## config.mk

```make
export PLATFORM = asap7
export DESIGN_NAME = prbs_gen_multi
export DESIGN_NICKNAME = d
export VERILOG_FILES = /design/src/rtl/prbs_pkg.sv /design/src/rtl/prbs_gen_multi_step_comb.sv /design/src/rtl/prbs_gen_multi.sv
export SDC_FILE = /design/constraint.sdc
export NUM_CORES = 1
export LEC_CHECK = 0
export ABC_AREA = 0
export BUFFER_PORTS_ARGS = -buffer_cell BUFx4_ASAP7_75t_R
export CORE_MARGIN = 3
export CORE_UTILIZATION = 42
export CORNER = TC
export DETAILED_ROUTE_END_ITERATION = 6
export PLACE_DENSITY = 0.62
export SYNTH_ARGS = -nofsm -noshare
export SYNTH_HDL_FRONTEND = slang
export SYNTH_SLANG_ARGS = --single-unit
```

## constraint.sdc

```tcl
# times in ps, capacitances in fF
create_clock -name clk -period 915 [get_ports clk]
set_input_delay 274.5 -clock clk [delete_from_list [all_inputs] [get_ports clk]]
set_output_delay 274.5 -clock clk [all_outputs]
set_load 2 [all_outputs]
```

## src/rtl/prbs_pkg.sv

```systemverilog
// Shared PRBS definitions: mode codes, per-polynomial length/tap tables,
// seed fix-up and the multi-step LFSR advance used by the word generator.
package prbs_pkg;

    localparam int SEED_W    = 31;
    localparam int MAX_WIDTH = 64;

    localparam logic [2:0] MODE_PRBS7  = 3'd0;
    localparam logic [2:0] MODE_PRBS9  = 3'd1;
    localparam logic [2:0] MODE_PRBS15 = 3'd2;
    localparam logic [2:0] MODE_PRBS23 = 3'd3;
    localparam logic [2:0] MODE_PRBS31 = 3'd4;

    typedef logic [SEED_W-1:0] prbs_state_t;

    typedef struct packed {
        prbs_state_t            state;
        logic [MAX_WIDTH-1:0]   word;
    } prbs_adv_t;

    // Codes 5..7 fall through to PRBS31 in every table below.
    function automatic prbs_state_t prbs_mask(input logic [2:0] mode);
        case (mode)
            MODE_PRBS7:  return 31'h0000_007F;
            MODE_PRBS9:  return 31'h0000_01FF;
            MODE_PRBS15: return 31'h0000_7FFF;
            MODE_PRBS23: return 31'h007F_FFFF;
            default:     return 31'h7FFF_FFFF;
        endcase
    endfunction

    // Tap bit positions (tap number minus one) into the state vector.
    function automatic logic [4:0] prbs_tap1(input logic [2:0] mode);
        case (mode)
            MODE_PRBS7:  return 5'd6;
            MODE_PRBS9:  return 5'd8;
            MODE_PRBS15: return 5'd14;
            MODE_PRBS23: return 5'd22;
            default:     return 5'd30;
        endcase
    endfunction

    function automatic logic [4:0] prbs_tap2(input logic [2:0] mode);
        case (mode)
            MODE_PRBS7:  return 5'd5;
            MODE_PRBS9:  return 5'd4;
            MODE_PRBS15: return 5'd13;
            MODE_PRBS23: return 5'd17;
            default:     return 5'd27;
        endcase
    endfunction

    // An all-zero LFSR never leaves zero, so a zero seed becomes all-ones.
    function automatic prbs_state_t seed_fixup(input prbs_state_t seed,
                                               input logic [2:0]  mode);
        prbs_state_t masked;
        masked = seed & prbs_mask(mode);
        return (masked == '0) ? prbs_mask(mode) : masked;
    endfunction

    // Advances the state by width serial steps; the first generated bit
    // ends up at word[width-1], the last at word[0].
    function automatic prbs_adv_t prbs_advance(input prbs_state_t state,
                                               input logic [2:0]  mode,
                                               input int          width);
        prbs_adv_t   r;
        prbs_state_t mask;
        logic [4:0]  t1;
        logic [4:0]  t2;
        logic        fb;
        mask    = prbs_mask(mode);
        t1      = prbs_tap1(mode);
        t2      = prbs_tap2(mode);
        r.state = state;
        r.word  = '0;
        for (int k = 0; k < MAX_WIDTH; k++) begin
            if (k < width) begin
                fb      = r.state[t1] ^ r.state[t2];
                r.state = {r.state[SEED_W-2:0], fb} & mask;
                r.word  = {r.word[MAX_WIDTH-2:0], fb};
            end
        end
        return r;
    endfunction

endpackage

```

## src/rtl/prbs_gen_multi_step_comb.sv

```systemverilog
// Purely combinational WIDTH-step unroll of the selected PRBS polynomial.
module prbs_step_comb
    import prbs_pkg::*;
#(
    parameter int WIDTH = 8
) (
    input  logic [SEED_W-1:0] i_state,
    input  logic [2:0]        i_mode,
    output logic [SEED_W-1:0] o_next_state,
    output logic [WIDTH-1:0]  o_word
);

    prbs_adv_t w_adv;
    logic      w_unused_word_bits;

    always_comb begin
        w_adv = prbs_advance(i_state, i_mode, WIDTH);
    end

    assign o_next_state       = w_adv.state;
    assign o_word             = w_adv.word[WIDTH-1:0];
    assign w_unused_word_bits = ^w_adv.word;

endmodule

```

## src/rtl/prbs_gen_multi.sv

```systemverilog
// Run-time selectable PRBS7..PRBS31 word source with valid/ready output,
// seed/mode reload, single-bit error injection and transfer/error counters.
module prbs_gen_multi
    import prbs_pkg::*;
#(
    parameter int          WIDTH        = 8,
    parameter logic [2:0]  DEFAULT_MODE = 3'd4,
    parameter logic [30:0] DEFAULT_SEED = 31'h5979_57A0,
    parameter int          CNT_W        = 32
) (
    input  logic             clk,
    input  logic             reset,
    input  logic [2:0]       mode,
    input  logic [30:0]      seed,
    input  logic             load,
    input  logic             inject_err,
    output logic [WIDTH-1:0] out_data,
    output logic             out_valid,
    input  logic             out_ready,
    output logic [2:0]       mode_q,
    output logic [CNT_W-1:0] word_cnt,
    output logic [CNT_W-1:0] err_cnt
);

    localparam prbs_state_t      RST_STATE = seed_fixup(DEFAULT_SEED, DEFAULT_MODE);
    localparam logic [WIDTH-1:0] LSB_ONE   = WIDTH'(1);
    localparam logic [CNT_W-1:0] CNT_ONE   = CNT_W'(1);

    prbs_state_t      r_state;
    logic [2:0]       r_mode;
    logic [WIDTH-1:0] r_data;
    logic             r_valid;
    logic             r_pend;
    logic [CNT_W-1:0] r_word_cnt;
    logic [CNT_W-1:0] r_err_cnt;

    prbs_state_t      w_next_state;
    logic [WIDTH-1:0] w_word;
    logic             w_xfer;
    logic             w_write;
    logic             w_consume;

    prbs_step_comb #(.WIDTH(WIDTH)) u_step (
        .i_state      (r_state),
        .i_mode       (r_mode),
        .o_next_state (w_next_state),
        .o_word       (w_word)
    );

    // A new word is written when the slot is empty (priming) or being
    // drained; load wins and leaves the slot empty for one cycle.
    assign w_xfer    = r_valid & out_ready;
    assign w_write   = ~load & (~r_valid | out_ready);
    assign w_consume = w_write & r_pend;

    // NOTE: all state updates use non-blocking assignments so every register
    // samples pre-edge values, independent of statement order.
    always_ff @(posedge clk or negedge reset) begin
        if (!reset) begin
            r_state    <= RST_STATE;
            r_mode     <= DEFAULT_MODE;
            r_data     <= '0;
            r_valid    <= 1'b0;
            r_pend     <= 1'b0;
            r_word_cnt <= '0;
            r_err_cnt  <= '0;
        end else begin
            if (w_xfer) begin
                r_word_cnt <= r_word_cnt + CNT_ONE;
            end

            if (load) begin
                r_state <= seed_fixup(seed, mode);
                r_mode  <= mode;
                r_valid <= 1'b0;
            end else if (w_write) begin
                r_state <= w_next_state;
                r_data  <= w_word ^ (r_pend ? LSB_ONE : '0);
                r_valid <= 1'b1;
            end

            // A strobe arriving while a flip is already pending is absorbed.
            if (w_consume) begin
                r_pend    <= 1'b0;
                r_err_cnt <= r_err_cnt + CNT_ONE;
            end else if (inject_err) begin
                r_pend <= 1'b1;
            end
        end
    end

    assign out_data  = r_data;
    assign out_valid = r_valid;
    assign mode_q    = r_mode;
    assign word_cnt  = r_word_cnt;
    assign err_cnt   = r_err_cnt;

endmodule

```

==> results_dict.tcl <==
set metrics [dict create \
    synthCells 622 \
    htreeDepth 3 \
    hold_path_class "flop to flop" \
    cts_sinks 108 \
    final_cell_area_sq_um 111 \
    crit_type "input port to flop" \
    post-route-util_pct 52.8 \
    endpoint_kind "flop" \
    yosysUniqueCellTypes 33 \
    tightest_slew_ps 268 \
    yosys-top-cells-count "108 x DFFASRHQNx1, 107 x INVx1, 50 x XNOR2x2, 43 x OR3x1, 37 x OA21x2" \
    highest_layer "M5" \
    hpwl_mm 1.75 \
    row_count 53 \
    drt-initial-drc-count 155 \
    fmax_mhz 1500 \
    synth_top_area_share_pct 44.9 \
    startpoint_type "input port" \
    cts-root-buf "BUFx4" \
    vias 6620 \
    cp.arrival_ps 716 \
    syn2layout_area_growth_pct 21.6 \
    drc_errors 0 \
    die_area_sq_um 430 \
    start_util_pct 43.4 \
    fin_crit_sh_pct 72.7 \
    synth.top_cells.by_area "DFFASRHQNx1 45%, XNOR2x2 8.8%, INVx1 5.1%" \
    holdPathStages 1 \
    ys.flop_type "DFFASRHQNx1" \
    wl_m3_mm 1.05 \
    grt_usage_pct 6.10 \
    tritoncts "built" \
    avgSynthCellArea_sq_um 0.147 \
    ant_nets 0 \
    cts_setup_buffers 0 \
    gp_congestion 0.578 \
    cts_hold_buf 0 \
    ir_worst_vdd_v 0.00119 \
    hold_viol_final 0 \
    placed_area_sq_um 109 \
    ys_async_sr_fraction_pct 100 \
    core_sq_um 210 \
    cts_max_path_buffers 2 \
    cp.required_ps 966 \
    seq_area_frac_synth_pct 44.9 \
    synth.most_common_cell "DFFASRHQNx1" \
    io_buffers 114 \
    cap_violations 0 \
    fin_tns_setup_ps 0 \
    drive_above_1_share_pct 35.4 \
    status "completed" \
    diodes 0 \
    fp.dieH_microns 20.7 \
    die_x_microns 20.7 \
    syn-cell-area_sq_um 91.3 \
    period_minus_slack_ps 665 \
    rsz0062_at_grt "no" \
    cts_buffers 9 \
    seqPwrFrac_pct 43.1 \
    dr_wl_m4_microns 256 \
    grt_pass1_wl_mm 3.36 \
    wl_m2_microns 811 \
    maxSlewViolCount 0 \
    slew_headroom_pct 16.1 \
    yosysWarnings 1 \
    yosysTopAreaCell "DFFASRHQNx1" \
    grt_pass1_vias 5984 \
    drt_pass1_iterations 4 \
    overflow 0 \
    switchingPower_mw 0.148 \
    reg2reg_depth 9 \
    fin_skew_ps 6.34 \
    ios 115 \
    crit_fanout 10 \
    ys_ff_latch 108 \
    vias_per_cell 7.01 \
    fill_cells 1125 \
    p_per_area_nw_per_um2 3590 \
    clk_pin_slew_worst_paths_ps 34 \
    switching_share_pct 37.2 \
    final_nets 872 \
    cts_resized 0 \
    p_comb_share_pct 37.1 \
    setup_viol 0 \
    clock_latency_ps 71 \
    p_leak_nw 73.2 \
    wire_per_inst_microns 2.33 \
    drt-total-wl_mm 2.20 \
    clockPowerShare_pct 19.9 \
    p_int_mw 0.250 \
    grt_max_degree 69 \
]
## cell usage in the layout, fill, tap and decap left out, types with 11 or more instances in the layout
master / n
OR2x2: 22
OAI21x1: 18
XNOR2x2: 50
OR5x1: 11
OR4x1: 18
NAND2x1: 21
OA222x2: 13
AO221x1: 17
OA211x2: 13
NOR2x1: 33
AND2x2: 17
INVx1: 107
BUFx4: 123
AO21x1: 27
DFFASRHQNx1: 108
OA21x2: 37
TIEHIx1: 108
OR3x1: 43
## metal layers
metal | up-vias | GRT usage [%]
M3 | 405 | 11.9
M1 | 2435 | -
M4 | 78 | 2.79
M2 | 3702 | 13.2
M7 | - | 0
M6 | 0 | 0
M5 | 0 | 1.83
## per-stage QoR
stage               power, mW  setup WS, ps  instances  hold WS (ps)
global route            0.415           242        944          58.4
CTS                     0.402           252        944          57.2
floorplan               0.270           225        729          54.7
detailed placement      0.325           173        928          59.0
global placement        0.324           179        928          58.3
finish                  0.399           250        944          56.3
## state kept, by name, summed over array words and instances (netlist names)
signal     count
out_valid      1
err_cnt       32
out_data       8
r_pend         1
word_cnt      32
r_state       31
mode_q         3
## cell families (layout without fill, tap and decap cells)
kind of cell | after synthesis | count (layout) | synth area share [%]
other cells | 1 | 108 | 0.0479
buf+inv | 130 | 239 | 6.98
flops | 108 | 108 | 44.9
simple gates | 174 | 174 | 17.5
compound gates | 154 | 154 | 20.9
xor+xnor | 55 | 55 | 9.70
## final timing paths
path                                   from      endpoint  slack (ps)
min in group asynchronous             reset  word_cnt[30]         210
worst max-delay path              out_ready  word_cnt[31]         250
worst min-delay path            r_state[23]   r_state[23]          56
worst max register to register    mode_q[2]   out_data[0]         333
worst min register to register  r_state[23]   r_state[23]          56
max in group asynchronous             reset   r_state[12]         556
## power by group through the flow
stage          Combinational, mW  Sequential, mW  Clock, mW
3_3_place_gp               0.149           0.175          0
6_report                   0.148           0.172     0.0791
3_5_place_dp               0.150           0.176          0
2_1_floorplan              0.102           0.168          0
5_1_grt                    0.156           0.174     0.0848
4_1_cts                    0.150           0.172     0.0805
## critical path, cell delays in order
cell and delay, ps:
BUFx4 23, INVx1 11, OR5x1 60, OR5x1 56, OR4x1 45, OR4x1 53, OR5x1 67, OR3x1 64
OR3x1 45, XNOR2x1 14
## final cells by class
cell class,instances,area (sq um),area share (%)
inverter,107,4.68,4.22
multi-input combinational,383,43.9,39.6
sequential,108,40.9,36.9
timing repair buffer,116,11.8,10.6
tie,108,4.72,4.26
tap,106,3.09,2.79
clock buffer,10,1.12,1.01
clock inverter,6,0.671,0.605
(Power assumes the default switching activity.)
